This design was run with a modified .lib file in place of the original IHP SG13G2 PDK's. Gate delays, capacitances and power were changed (see the excerpt below), so these are not the results of the original IHP SG13G2. The PDK's .lef, .gds and wire RC files are unchanged.

===== src/rtl/wb_regfile.sv =====
// Writeback stage and architectural register file: selects the writeback value,
// commits it on the clock edge and serves two combinational read ports with write-through.
module wb_regfile #(
    parameter int DATA_WIDTH = 32,
    parameter int ADDR_WIDTH = 5
) (
    input  logic                  clk,
    input  logic                  reset,
    input  logic [1:0]            mem_control_wb,
    input  logic [DATA_WIDTH-1:0] read_data,
    input  logic [DATA_WIDTH-1:0] mem_ALU_result,
    input  logic [ADDR_WIDTH-1:0] mem_write_reg,
    input  logic [ADDR_WIDTH-1:0] read_reg1,
    input  logic [ADDR_WIDTH-1:0] read_reg2,
    output logic [DATA_WIDTH-1:0] read_data1,
    output logic [DATA_WIDTH-1:0] read_data2,
    output logic                  wb_reg_write,
    output logic [ADDR_WIDTH-1:0] wb_write_reg,
    output logic [DATA_WIDTH-1:0] wb_write_data
);

    localparam int NUM_REGS = 2 ** ADDR_WIDTH;

    logic [DATA_WIDTH-1:0] regs_r [NUM_REGS];
    logic                  reg_write_s;
    logic [DATA_WIDTH-1:0] write_data_s;
    logic [DATA_WIDTH-1:0] read_data1_s;
    logic [DATA_WIDTH-1:0] read_data2_s;

    // Writeback mux and effective write enable; index 0 and reset suppress the write.
    always_comb begin
        write_data_s = '0;
        reg_write_s  = 1'b0;
        if (mem_control_wb[0]) begin
            write_data_s = read_data;
        end else begin
            write_data_s = mem_ALU_result;
        end
        if (mem_control_wb[1] && (mem_write_reg != '0) && !reset) begin
            reg_write_s = 1'b1;
        end else begin
            reg_write_s = 1'b0;
        end
    end

    // Read port 1 with write-through bypass of the value being committed this cycle.
    always_comb begin
        read_data1_s = '0;
        if (reset || (read_reg1 == '0)) begin
            read_data1_s = '0;
        end else if (reg_write_s && (read_reg1 == mem_write_reg)) begin
            read_data1_s = write_data_s;
        end else begin
            read_data1_s = regs_r[read_reg1];
        end
    end

    // Read port 2, bypassed independently of port 1.
    always_comb begin
        read_data2_s = '0;
        if (reset || (read_reg2 == '0)) begin
            read_data2_s = '0;
        end else if (reg_write_s && (read_reg2 == mem_write_reg)) begin
            read_data2_s = write_data_s;
        end else begin
            read_data2_s = regs_r[read_reg2];
        end
    end

    // Register storage: reset clears everything and drops any coincident write.
    always_ff @(posedge clk) begin
        if (reset) begin
            for (int i = 0; i < NUM_REGS; i++) begin
                regs_r[i] <= '0;
            end
        end else if (reg_write_s) begin
            regs_r[mem_write_reg] <= write_data_s;
        end
    end

    assign read_data1    = read_data1_s;
    assign read_data2    = read_data2_s;
    assign wb_reg_write  = reg_write_s;
    assign wb_write_reg  = mem_write_reg;
    assign wb_write_data = write_data_s;

endmodule

===== config.mk =====
export PLATFORM = ihp-sg13g2
export DESIGN_NAME = wb_regfile
export DESIGN_NICKNAME = d
export VERILOG_FILES = /design/src/rtl/wb_regfile.sv
export SDC_FILE = /design/constraint.sdc
export NUM_CORES = 2
export LEC_CHECK = 0
export BUFFER_PORTS_ARGS = -buffer_cell sg13g2_buf_2
export CELL_PAD_IN_SITES_DETAIL_PLACEMENT = 0
export CELL_PAD_IN_SITES_GLOBAL_PLACEMENT = 1
export CORE_MARGIN = 35
export CORE_UTILIZATION = 40
export DETAILED_ROUTE_END_ITERATION = 8
export GPL_TIMING_DRIVEN = 0
export LIB_FILES = /design/modified/sg13g2_stdcell_typ_1p20V_25C.lib
export MAX_ROUTING_LAYER = Metal4
export PLACE_DENSITY_LB_ADDON = 0.1
export SYNTH_ARGS = -nofsm -noshare
export SYNTH_HDL_FRONTEND = slang
export SYNTH_SLANG_ARGS = --single-unit
export TNS_END_PERCENT = 1

===== constraint.sdc =====
create_clock -name clk -period 2.1 [get_ports clk]
set_input_delay 0.105 -clock clk [delete_from_list [all_inputs] [get_ports clk]]
set_output_delay 0.105 -clock clk [all_outputs]
set_load 0.05 [all_outputs]

===== ihp-sg13g2_excerpts/config.mk =====
# From ihp-sg13g2/config.mk (excerpt)
# The design's config.mk overrides what is set with ?=.
export DONT_USE_CELLS += \
sg13g2_lgcp_1 \
sg13g2_sighold \
sg13g2_slgcp_1 \
sg13g2_dfrbp_2
export IO_PLACER_V ?= Metal2
export IO_PLACER_H ?= Metal3
export MIN_ROUTING_LAYER    ?= Metal2
export MAX_ROUTING_LAYER    ?= Metal5

===== ihp-sg13g2_excerpts/tech.lef =====
# From ihp-sg13g2/lef/sg13g2_tech.lef (excerpt)
LAYER Metal2
  TYPE ROUTING ;
  DIRECTION VERTICAL ;
  PITCH 0.48 ;
  WIDTH 0.20 ;
END Metal2
LAYER Metal3
  TYPE ROUTING ;
  DIRECTION HORIZONTAL ;
  PITCH 0.42 ;
  WIDTH 0.20 ;
END Metal3
LAYER Metal4
  TYPE ROUTING ;
  DIRECTION VERTICAL ;
  PITCH 0.48 ;
  WIDTH 0.20 ;
END Metal4
LAYER Metal5
  TYPE ROUTING ;
  DIRECTION HORIZONTAL ;
  PITCH 0.42 ;
  WIDTH 0.20 ;
END Metal5
# From ihp-sg13g2/lef/sg13g2_stdcell.lef (excerpt)
SITE CoreSite
  CLASS CORE ;
  SIZE 0.48 BY 3.78 ;
END CoreSite

===== ihp-sg13g2_excerpts/setRC.tcl =====
# From ihp-sg13g2/setRC.tcl (excerpt)
# Resistance in kohm and capacitance in pF, per um of wire. Final timing uses extracted values instead.
set_layer_rc -layer Metal2 -resistance 2.53519E-03 -capacitance 1.69121E-04
set_layer_rc -layer Metal3 -resistance 1.54329E-03 -capacitance 1.82832E-04
set_layer_rc -layer Metal4 -resistance 6.31424E-04 -capacitance 1.66454E-04
set_layer_rc -layer Metal5 -resistance 6.84051E-04 -capacitance 8.57431E-05
set_wire_rc -signal -resistance 2.07259E-03 -capacitance 1.73072E-04
set_wire_rc -clock -resistance 2.48603E-03 -capacitance 1.44812E-04

===== ihp-sg13g2_excerpts/modified/cells.lib =====
/* Modified .lib (not the original IHP SG13G2 values) */
/* Excerpt of the modified library that the flow read. It holds, for a selection of cell families,
   the type with the most total area after synthesis. Some cells of the worst setup path after
   layout are included. Delay tables are given for some arcs of that path, cut to the rows and
   columns near its slews and loads. Of an arc's conditions, only those that set its delay on the
   path are kept. The other tables are samples, cut to their first index points. Everything else is
   left out. */
/* /design/modified/sg13g2_stdcell_typ_1p20V_25C.lib (modified) */
library (sg13g2_stdcell_typ_1p20V_25C) {
  delay_model : table_lookup;
  capacitive_load_unit (1,pf);
  leakage_power_unit : "1pW";
  time_unit : "1ns";
  voltage_unit : "1V";
  nom_voltage : 1.2;
  power_lut_template (POWER_7x7ds1) {
    variable_1 : input_transition_time;
    variable_2 : total_output_net_capacitance;
  }
  lu_table_template (TIMING_DELAY_7x7ds1) {
    variable_1 : input_net_transition;
    variable_2 : total_output_net_capacitance;
  }
  power_lut_template (passive_POWER_7x1ds1) {
    variable_1 : input_transition_time;
  }
  cell (sg13g2_a221oi_1) {
    area : 14.5152;
    pin (Y) {
      direction : "output";
      function : "!((A1*A2)+(B1*B2)+C1)";
      timing () {
        related_pin : "C1";
        timing_sense : negative_unate;
        timing_type : combinational;
        when : "(!A1 * !A2 * B1 * !B2)";
        cell_rise (TIMING_DELAY_7x7ds1) {
          index_1 ("0.174, 0.3294, 0.6408, 1.263");
          index_2 ("0.001, 0.0234");
          values ( \
            "0.125686, 0.336084", \
            "0.157778, 0.406809", \
            "0.202265, 0.519304", \
            "0.262333, 0.676513" \
          );
        }
      }
    }
    pin (A1) {
      direction : "input";
      capacitance : 0.00299622;
    }
    pin (A2) {
      direction : "input";
      capacitance : 0.00303249;
    }
    pin (B1) {
      direction : "input";
      capacitance : 0.00295378;
    }
    pin (B2) {
      direction : "input";
      capacitance : 0.0030508;
    }
    pin (C1) {
      direction : "input";
      capacitance : 0.00288446;
    }
  }
  cell (sg13g2_a22oi_1) {
    area : 10.8486;
    cell_leakage_power : 122.201;
    pin (Y) {
      direction : "output";
      function : "!((A1*A2)+(B1*B2))";
    }
    pin (A1) {
      direction : "input";
      capacitance : 0.00313465;
    }
    pin (A2) {
      direction : "input";
      capacitance : 0.00312665;
    }
    pin (B1) {
      direction : "input";
      capacitance : 0.00306825;
    }
    pin (B2) {
      direction : "input";
      capacitance : 0.00304554;
    }
  }
  cell (sg13g2_and2_1) {
    area : 9.072;
    cell_leakage_power : 72.9333;
    pin (X) {
      direction : "output";
      function : "(A*B)";
      timing () {
        related_pin : "A";
        timing_sense : positive_unate;
        timing_type : combinational;
        cell_fall (TIMING_DELAY_7x7ds1) {
          index_1 ("0.0966, 0.174");
          index_2 ("0.039, 0.0648");
          values ( \
            "0.209661, 0.275737", \
            "0.235795, 0.3019" \
          );
        }
      }
    }
    pin (A) {
      direction : "input";
      capacitance : 0.00231373;
    }
    pin (B) {
      direction : "input";
      capacitance : 0.00230787;
    }
  }
  cell (sg13g2_buf_16) {
    area : 45.36;
    pin (X) {
      direction : "output";
      function : "A";
      timing () {
        related_pin : "A";
        timing_sense : positive_unate;
        timing_type : combinational;
        cell_fall (TIMING_DELAY_7x7ds1) {
          index_1 ("0.0186, 0.0966");
          index_2 ("0.001, 0.3744");
          values ( \
            "0.109203, 0.224139", \
            "0.173272, 0.290446" \
          );
        }
      }
    }
    pin (A) {
      direction : "input";
      capacitance : 0.0204599;
    }
  }
  cell (sg13g2_buf_2) {
    area : 9.072;
    cell_leakage_power : 154.313;
    pin (X) {
      direction : "output";
      function : "A";
    }
    pin (A) {
      direction : "input";
      capacitance : 0.00314311;
    }
  }
  cell (sg13g2_dfrbpq_1) {
    area : 48.9888;
    cell_leakage_power : 459.464;
    pin (Q) {
      direction : "output";
      function : "IQ";
      timing () {
        related_pin : "CLK";
        timing_sense : non_unate;
        timing_type : rising_edge;
        cell_rise (TIMING_DELAY_7x7ds1) {
          index_1 ("0.0186, 0.0966, 0.174");
          index_2 ("0.001, 0.0234, 0.039");
          values ( \
            "0.186011, 0.263652, 0.315198", \
            "0.230721, 0.309045, 0.360729", \
            "0.261267, 0.339448, 0.391118" \
          );
        }
      }
    }
    pin (CLK) {
      direction : "input";
      capacitance : 0.00321283;
      internal_power () {
        rise_power (passive_POWER_7x1ds1) {
          index_1 ("0.0186, 0.0966, 0.174");
          values ( \
            "0.00751182, 0.00724914, 0.00726709" \
          );
        }
      }
    }
    pin (D) {
      direction : "input";
      capacitance : 0.00164676;
    }
    pin (RESET_B) {
      direction : "input";
      capacitance : 0.00590053;
    }
    ff (IQ,IQN) {
      clear : "RESET_B'";
      clocked_on : "CLK";
      next_state : "D";
    }
  }
  cell (sg13g2_inv_1) {
    area : 5.4432;
    cell_leakage_power : 28.3514;
    pin (Y) {
      direction : "output";
      function : "!(A)";
      timing () {
        related_pin : "A";
        timing_sense : negative_unate;
        timing_type : combinational;
        cell_rise (TIMING_DELAY_7x7ds1) {
          index_1 ("0.0186, 0.0966, 0.174");
          index_2 ("0.001, 0.0234, 0.039");
          values ( \
            "0.0248833, 0.102725, 0.155046", \
            "0.0481984, 0.154129, 0.208534", \
            "0.0598458, 0.194846, 0.255597" \
          );
        }
      }
    }
    pin (A) {
      direction : "input";
      capacitance : 0.0030395;
    }
  }
  cell (sg13g2_mux4_1) {
    area : 38.1024;
    cell_leakage_power : 278.985;
    pin (X) {
      direction : "output";
      function : "(A0*(!S0*!S1))+(A1*(S0*!S1))+(A2*(!S0*S1))+(A3*(S0*S1))";
      timing () {
        related_pin : "A0";
        timing_sense : positive_unate;
        timing_type : combinational;
        cell_rise (TIMING_DELAY_7x7ds1) {
          index_1 ("0.0186, 0.0966");
          index_2 ("0.001, 0.0234, 0.039");
          values ( \
            "0.19799, 0.312732, 0.377484", \
            "0.245442, 0.360379, 0.425156" \
          );
        }
      }
      internal_power () {
        related_pin : "S1";
        rise_power (POWER_7x7ds1) {
          index_1 ("0.0186, 0.0966, 0.174");
          index_2 ("0.001, 0.0234, 0.039");
          values ( \
            "0.00446188, 0.0046414, 0.00466882", \
            "0.00463792, 0.00485536, 0.00486964", \
            "0.00480109, 0.00496555, 0.00500875" \
          );
        }
      }
    }
    pin (A0) {
      direction : "input";
      capacitance : 0.00244851;
    }
    pin (A1) {
      direction : "input";
      capacitance : 0.00242857;
    }
    pin (A2) {
      direction : "input";
      capacitance : 0.00244732;
    }
    pin (A3) {
      direction : "input";
      capacitance : 0.00250167;
    }
    pin (S0) {
      direction : "input";
      capacitance : 0.00725893;
    }
    pin (S1) {
      direction : "input";
      capacitance : 0.00441588;
    }
  }
  cell (sg13g2_nand3_1) {
    area : 9.072;
    pin (Y) {
      direction : "output";
      function : "!(A*B*C)";
      timing () {
        related_pin : "B";
        timing_sense : negative_unate;
        timing_type : combinational;
        cell_fall (TIMING_DELAY_7x7ds1) {
          index_1 ("0.0966, 0.174");
          index_2 ("0.039, 0.0648");
          values ( \
            "0.414661, 0.61633", \
            "0.458124, 0.660505" \
          );
        }
      }
    }
    pin (A) {
      direction : "input";
      capacitance : 0.00308135;
    }
    pin (B) {
      direction : "input";
      capacitance : 0.00322015;
    }
    pin (C) {
      direction : "input";
      capacitance : 0.00318771;
    }
  }
  cell (sg13g2_nand3b_1) {
    area : 12.7008;
    cell_leakage_power : 126.453;
    pin (Y) {
      direction : "output";
      function : "!(!A_N*B*C)";
      internal_power () {
        related_pin : "C";
        rise_power (POWER_7x7ds1) {
          index_1 ("0.0186, 0.0966");
          index_2 ("0.001, 0.0234, 0.039");
          values ( \
            "0.0024946, 0.00251196, 0.00247561", \
            "0.00228606, 0.00240603, 0.0023886" \
          );
        }
      }
    }
    pin (A_N) {
      direction : "input";
      capacitance : 0.00237814;
    }
    pin (B) {
      direction : "input";
      capacitance : 0.00318121;
    }
    pin (C) {
      direction : "input";
      capacitance : 0.00319913;
    }
  }
  cell (sg13g2_nor2_1) {
    area : 7.2576;
    cell_leakage_power : 51.4126;
    pin (Y) {
      direction : "output";
      function : "!(A+B)";
      timing () {
        related_pin : "A";
        timing_sense : negative_unate;
        timing_type : combinational;
        cell_rise (TIMING_DELAY_7x7ds1) {
          index_1 ("0.0186, 0.0966, 0.174");
          index_2 ("0.001, 0.0234");
          values ( \
            "0.0448843, 0.185021", \
            "0.0702033, 0.218323", \
            "0.0839608, 0.24738" \
          );
        }
      }
    }
    pin (A) {
      direction : "input";
      capacitance : 0.00301027;
    }
    pin (B) {
      direction : "input";
      capacitance : 0.00288987;
    }
  }
  cell (sg13g2_o21ai_1) {
    area : 9.072;
    cell_leakage_power : 92.4472;
    pin (Y) {
      direction : "output";
      function : "!((A1+A2)*B1)";
      timing () {
        related_pin : "A1";
        timing_sense : negative_unate;
        timing_type : combinational;
        cell_fall (TIMING_DELAY_7x7ds1) {
          index_1 ("0.3294, 0.6408");
          index_2 ("0.039, 0.0648");
          values ( \
            "0.395941, 0.53353", \
            "0.503843, 0.661189" \
          );
        }
      }
    }
    pin (A1) {
      direction : "input";
      capacitance : 0.00387728;
    }
    pin (A2) {
      direction : "input";
      capacitance : 0.00384169;
    }
    pin (B1) {
      direction : "input";
      capacitance : 0.00369107;
    }
  }
  cell (sg13g2_or4_1) {
    area : 14.5152;
    cell_leakage_power : 106.734;
    pin (X) {
      direction : "output";
      function : "(A+B+C+D)";
      timing () {
        related_pin : "A";
        timing_sense : positive_unate;
        timing_type : combinational;
        cell_rise (TIMING_DELAY_7x7ds1) {
          index_1 ("0.0186, 0.0966");
          index_2 ("0.001, 0.0234, 0.039");
          values ( \
            "0.079709, 0.161885, 0.214024", \
            "0.130543, 0.212539, 0.264695" \
          );
        }
      }
    }
    pin (A) {
      direction : "input";
      capacitance : 0.00282076;
    }
    pin (B) {
      direction : "input";
      capacitance : 0.00272189;
    }
    pin (C) {
      direction : "input";
      capacitance : 0.00268619;
    }
    pin (D) {
      direction : "input";
      capacitance : 0.0025967;
    }
  }
  cell (sg13g2_tiehi) {
    area : 7.2576;
    cell_leakage_power : 50.5175;
    pin (L_HI) {
      direction : "output";
      function : "1";
    }
  }
  cell (sg13g2_xnor2_1) {
    area : 14.5152;
    cell_leakage_power : 157.761;
    pin (Y) {
      direction : "output";
      function : "!(A^B)";
      timing () {
        related_pin : "A";
        timing_sense : non_unate;
        timing_type : combinational;
        cell_rise (TIMING_DELAY_7x7ds1) {
          index_1 ("0.0186, 0.0966, 0.174");
          index_2 ("0.001, 0.0234");
          values ( \
            "0.0984569, 0.337411", \
            "0.148307, 0.395635", \
            "0.179275, 0.445924" \
          );
        }
      }
    }
    pin (A) {
      direction : "input";
      capacitance : 0.00562179;
    }
    pin (B) {
      direction : "input";
      capacitance : 0.00508831;
    }
  }
}

The following results are with the modified .lib, not the original.
# Word-level counts from Yosys, hierarchy flattened
# Memories as Yosys holds them, arrays and structs flattened.
# Cells that the tools add are included.
# totals
wordCells	28
input_bits	83
memories	1
ramBits	1024
ff_bits	0
# mem_list
memory	depth	word_bits	read_ports	rd_ports_with_merged_regs	wr	line	text
regs_r	32	32	2	0	32	24	logic [DATA_WIDTH-1:0] regs_r [NUM_REGS];
# op_classes
n_mux	14
n_eq_ne	2
reduce_logical	11
# ops
operator	count
$mux W32	6
$reduce_or A32 Y1	1
$eq A5 B5 Y1	2
$logic_not A5 Y1	2
$mux W1	7
$mux W5	1
$reduce_bool A5 Y1	1
$logic_and A1 B1 Y1	4
$logic_or A1 B1 Y1	2
$logic_not A1 Y1	1

# Depth between registers and ports, before layout
# logic_depth
word_depth	9
ltp_mapped	11
ltp_nobuf	6

# Worst setup path after synthesis
# OpenSTA, ideal clock, no wires.
# synth_path
path_type	input -> output
from	input reset
to	output read_data1[13]
stages	10
t_required_ns	1.995
t_arrival_ns	2.115
setup_slack_ns	-0.120
path_cell_list	buf_8 nand2b_1 buf_4 a21o_1 buf_4 nor4_1 buf_4 buf_8 a221oi_1 a221oi_1
# synth_via
elab_chain_cells	6
word_cells_on_any_way	7
cone_classes	3 x mux; 4 x reduce/logical
# synth_rtl
item	line	text
start, declared	8	input logic reset,
$logic_not A1 Y1	39	if (mem_control_wb[1] && (mem_write_reg != '0) && !reset) begin
$logic_and A1 B1 Y1	39	
$mux W1	39	
$logic_and A1 B1 Y1	51	end else if (reg_write_s && (read_reg1 == mem_write_reg)) begin
$mux W32	51	
$mux W32 *	49	if (reset || (read_reg1 == '0)) begin
end, declared	15	output logic [DATA_WIDTH-1:0] read_data1,
# Every way passes the cells marked *; elsewhere a longest branch is shown, timed or not.

# Worst setup path in the final report
# layout_path
from	input read_reg2[1]
to	output read_data2[20]
# layout_via
elab_chain_cells	4
word_cells_on_any_way	7
cone_classes	1 x eq/ne; 2 x mux; 3 x reduce/logical; 1 x memory
# layout_rtl
item	line	text
start, declared	14	input logic [ADDR_WIDTH-1:0] read_reg2,
parallel branches: the longest is 3 deep, another holds $mem_v2 Z32 W32	-	
$mux W32 *	61	if (reset || (read_reg2 == '0)) begin
end, declared	16	output logic [DATA_WIDTH-1:0] read_data2,
# Mark *: on every way between the ends.

# Use of the excerpt's cells after synthesis
# synth_cell_usage
cell_type	count	total_area_um2
dfrbpq_1	992	48596.9
mux4_1	345	13145.3
nand3b_1	1000	12700.8
o21ai_1	1126	10215.1
buf_2	286	2594.6
a22oi_1	150	1627.3
a221oi_1	89	1291.9
nor2_1	91	660.4
nand3_1	59	535.2
or4_1	18	261.3
inv_1	38	206.8
and2_1	15	136.1
xnor2_1	6	87.1
tiehi	1	7.3
types not in the excerpt (19)	1164	14553.3
total	5380	106619.4

# Slew, load and delay along the final worst setup path
# Extracted parasitics: loads include the wires, and delays are computed at the effective capacitance, not at the whole load.
# layout_path_start
path_type	input -> output
port_arrival_ns	0.1050
# layout_arcs
cell_type	arc	edge_in_out	wire_delay_in_ns	input_slew_ns	load_pF	cell_delay_ns	t_out_ns
buf_16	A->X	fall->fall	0.0005	0.0010	0.0377	0.1057	0.2112
buf_16	A->X	fall->fall	0.0014	0.0383	0.1000	0.1546	0.3672
buf_8	A->X	fall->fall	0.0028	0.0590	0.0373	0.1645	0.5345
buf_8	A->X	fall->fall	0.0003	0.0514	0.1343	0.2116	0.7464
and2_1	A->X	fall->fall	0.0107	0.1186	0.0490	0.2412	0.9983
buf_1	A->X	fall->fall	0.0029	0.1806	0.0128	0.2373	1.2385
buf_2	A->X	fall->fall	0.0002	0.0895	0.0416	0.2583	1.4970
buf_8	A->X	fall->fall	0.0008	0.1326	0.1192	0.2619	1.7597
a22oi_1	A2->Y	fall->rise	0.0101	0.1116	0.0042	0.1320	1.9018
nand3_1	B->Y	rise->fall	0.0000	0.1001	0.0493	0.4954	2.3972
a221oi_1	C1->Y	fall->rise	0.0029	0.5457	0.0232	0.4823	2.8825
o21ai_1	A1->Y	rise->fall	0.0008	0.4173	0.0544	0.5096	3.3929
buf_8	A->X	fall->fall	0.0038	0.4337	0.0588	0.3471	3.7438
# layout_path_end
t_arrival_ns	3.7453
t_required_ns	1.9950
setup_slack_ns	-1.7503

The following results are with the modified .lib, not the original.
==> results.txt <==
- In this run switching power makes up 27.2% of total power.
- Number of global-route vias before repair: 55,714
- Registers are responsible for 39.8% of the overall power.
- The clock reaches the later pin of the worst-skew pair after 870 ps.
- Summed over all layers, the global routing overflow is 0.
* Number of DRC violations after detailed routing: 0
- Reg-to-reg critical path endpoint: regs_r[16][30]$_SDFFCE_PN0P_
- The flow ran to the end, but the final reports show violations.
- CTS H-tree depth: 5
- Of the available clock period, the critical path in the final layout requires 183%.
* Most instantiated flip-flop cell in the synthesis netlist: sg13g2_dfrbpq_1
- Launch point of the critical path: read_reg2[1]
- Global-route total usage across every layer: 28.6%
- Derived from the worst setup path, the maximum achievable clock frequency is 0.260 GHz.
- Once placement finished, the instance area stood at 120,000 µm².
* Number of flip-flops in the largest register: 992
- Counting flops and latches in the post-synthesis netlist gives 992.
* Synthesized area per cell: 19.8 µm²
- Per report_power, the combinational group accounts for 15.1% of the total.
- The number of max-slew violations in the final report was 0.
- In this run the remaining antenna-violating nets after routing total 0.
* Final Core Density: 53.0%
- From synthesis to final layout, the design area changed by 30.8%.
- For the pin with the worst max-slew slack, the measured transition is 1090 ps.
* Initial drt markers: 11,696
* Leak Pwr: 7600 nW
- Initial antenna violation count: 11
- Class of the tightest hold or removal check: primary input to flip-flop
- The top cell types in the final layout, fill and taps aside, are sg13g2_o21ai_1 (1,126), sg13g2_nand3b_1 (1,000), sg13g2_tiehi (992).
* Number of cells traversed by the worst hold path: 5
- Before CTS, the worst setup slack after placement is -5640 ps.
- Setup repair after global routing could not meet its margin everywhere.
- Total standard cell area after synthesis: 107,000 µm²
- Overall die width: 586 µm
- Number of cells traversed by the worst register-to-register path: 2
- Count of different cell masters after synthesis: 33
- The worst path in the final design needs a cycle of 3850 ps, including I/O delays and setup.
* Hold_sp: read_data[18]
- Dividing total power by cell area gives a power density of 315 nW/µm².
* Registers with the most flip-flops: regs_r: 992 flops
* Total number of yosys warnings: 1
* Worst reg2reg startpoint: regs_r[16][30]$_SDFFCE_PN0P_
- RD Place Congestion: 0.831
* Psw: 0.0119 W
- The floorplan has 135 rows.
- Post-route total power: 0.0439 W
- Of the cells placed in the final design, the portion with a size suffix greater than 1 is 18.3%.
* TritonCTS buffer count: 173
* DR pass1 iterations: 7
- With fillers left out, the area of the finished cells amounts to 139,000 µm².
- Routed wire per std cell: 76.6 µm
- Number of max-capacitance violations reported: 0
* Reg with most FFs: regs_r
- Required time of the critical path: 2000 ps
* Highest net fanout along the worst path: 8
- Clock skew on the completed layout was measured at 0 ps.
- Final hold violation count: 0
- Number of sinks driven by the clock tree: 992
- Tap insertion was completed with 0 tapcells.
- The first global-routing pass estimated 719,000 µm of wire.
- Summing over every cut layer, the via total after detailed routing is 64,223.
- TritonCTS built the clock tree.
* Number of setup violations in the final report: 736
- Crit path setup slack, layout: -1750 ps
- Entering global routing, the biggest net connects 17 pins.
- The initial utilization of the core area, before any placement, comes to 40.5%.
- Sequential cells were found to cover 45.6% of the synthesized design area.
- The region available for standard cell placement spans 263,000 µm².
- Setup total negative slack: -237,400 ps
- Synthesis handed over a netlist of 5,380 instances.
* Number of max-fanout violations in the final report: 1
- Maximum vdd drop: 18.9 mV
- Die ar.: 344,000 µm²
- After detailed routing, the number of vias per cell comes to 8.49.
* Clock Root Buffer: sg13g2_buf_16
* Maximum number of buffers from clock root to sink: 4
- Leaving out fill and tap cells, the most frequent cell in the layout is sg13g2_o21ai_1.
- Pint: 0.0319 W
- After clock tree synthesis, the clock-pin slew on the worst setup and hold paths is 50 ps.
- Part of the power in the clock network: 45.0%
- At the worst endpoint, the arrival time is 3750 ps.
* Kind of launch point of the worst setup path: primary input
* I/O Buffers: 170
- The checks that failed: max-fanout violations, negative setup slack.
* I/O pins: 185
- Wirelength, routed: 580,000 µm
* Worst setup path class: primary input to output port
- At the end of the flow, the number of nets in the layout was 7,646.
- Worst setup slack for register-to-register paths: 1330 ps
- Critical Path End Type: output port
- HPWL after DPL: 470,000 µm
- The path with the worst hold slack has its endpoint at regs_r[11][18]$_SDFFCE_PN0P_.
- Measured against its own limit, the worst slew margin works out to 56.6%.
* Overall die height: 586 µm
-- per-layer routing --
layer	vias up	share of wire [%]	routed length (µm)	global-route usage (%)
Metal5	-	0	0	-
Metal4	0	13	77500	2.01
Metal3	6923	50	289000	37.9
Metal2	32633	37	213000	43.7
Metal1	24667	-	-	-
-- synth_stat cells, types with 7 or more instances --
master | instances | share of area [%]
sg13g2_nand2_1 | 159 | 1.1
sg13g2_or2_1 | 26 | 0.22
sg13g2_nand4_1 | 52 | 0.53
sg13g2_mux2_1 | 264 | 4.5
sg13g2_a22oi_1 | 150 | 1.5
sg13g2_a221oi_1 | 89 | 1.2
sg13g2_nor4_1 | 12 | 0.12
sg13g2_buf_2 | 286 | 2.4
sg13g2_inv_1 | 38 | 0.19
sg13g2_a21oi_1 | 63 | 0.54
sg13g2_or4_1 | 18 | 0.25
sg13g2_and2_1 | 15 | 0.13
sg13g2_o21ai_1 | 1126 | 9.6
sg13g2_buf_4 | 172 | 2.3
sg13g2_nor3_1 | 13 | 0.11
sg13g2_buf_8 | 76 | 1.7
sg13g2_buf_1 | 194 | 1.3
sg13g2_nand2b_1 | 52 | 0.44
sg13g2_dfrbpq_1 | 992 | 46
sg13g2_nor2b_1 | 61 | 0.52
sg13g2_nor2_1 | 91 | 0.62
sg13g2_nand3_1 | 59 | 0.50
sg13g2_nand3b_1 | 1000 | 12
sg13g2_mux4_1 | 345 | 12
sg13g2_a21o_1 | 7 | 0.083
-- repair_timing --
item	4_1_cts	5_1_grt
endpoints found under the setup margin	1004	1013
pin swaps	98	31
hold endpoints to repair	119	19
setup buffers	87	47
resized for setup	1048	248
hold buffers	64	13
-- power groups by stage --
stage	clock [W]	sequential (W)	combinational (W)
CTS	0.0193	0.0175	0.00606
global route	0.0201	0.0175	0.00652
detailed placement	0	0.0177	0.00517
finish	0.0198	0.0175	0.00664
global placement	0	0.0177	0.00460
floorplan	0	0.0177	0.00246
-- per-stage QoR --
stage	std cells	hold WS, ps
detailed placement	7186	375
global route	7566	0.711
finish	7568	136
CTS	7505	3.71
global placement	6541	368
floorplan	6371	352
-- how the worst max path moves through the flow --
stage	slack, ps	to	cells after the start
6_report	-1750	read_data2[20]	13
5_1_grt	-1630	read_data2[3]	7
4_1_cts	-1530	read_data2[15]	13
3_5_place_dp	-5640	read_data1[18]	13
3_3_place_gp	-2600	read_data1[11]	9
2_1_floorplan	-8	read_data1[10]	8
-- cells by family (layout without fill, tap and decap cells) --
family / after synthesis / after routing / synth area share (%)
AOI/OAI and AO/OA: 1435 / 1435 / 12.9
xor gates and xnor gates: 10 / 10 / 0.136
buffers and inverters: 767 / 1961 / 7.98
DFF: 992 / 992 / 45.6
muxes: 609 / 609 / 16.8
other: 1 / 995 / 0.00681
and+or+nand+nor: 1566 / 1566 / 16.5
-- cell type report --
class	count	area (µm²)
Tie cell	992	7200
Clock buffer	177	8030
Inverter	39	229
Antenna cell	3	16.3
Fill cell	14180	124000
Timing Repair Buffer	1026	14600
Buffer	719	11000
Multi-Input combinational cell	3620	49800
Sequential cell	992	48600
-- critical path, cell delays in order --
cell and delay [ps]:
sg13g2_buf_16 110, sg13g2_buf_16 150, sg13g2_buf_8 160, sg13g2_buf_8 210
sg13g2_and2_1 240, sg13g2_buf_1 240, sg13g2_buf_2 260, sg13g2_buf_8 260
sg13g2_a22oi_1 130, sg13g2_nand3_1 500, sg13g2_a221oi_1 480, sg13g2_o21ai_1 510
sg13g2_buf_8 350
Power figures use the tool's default switching activity.
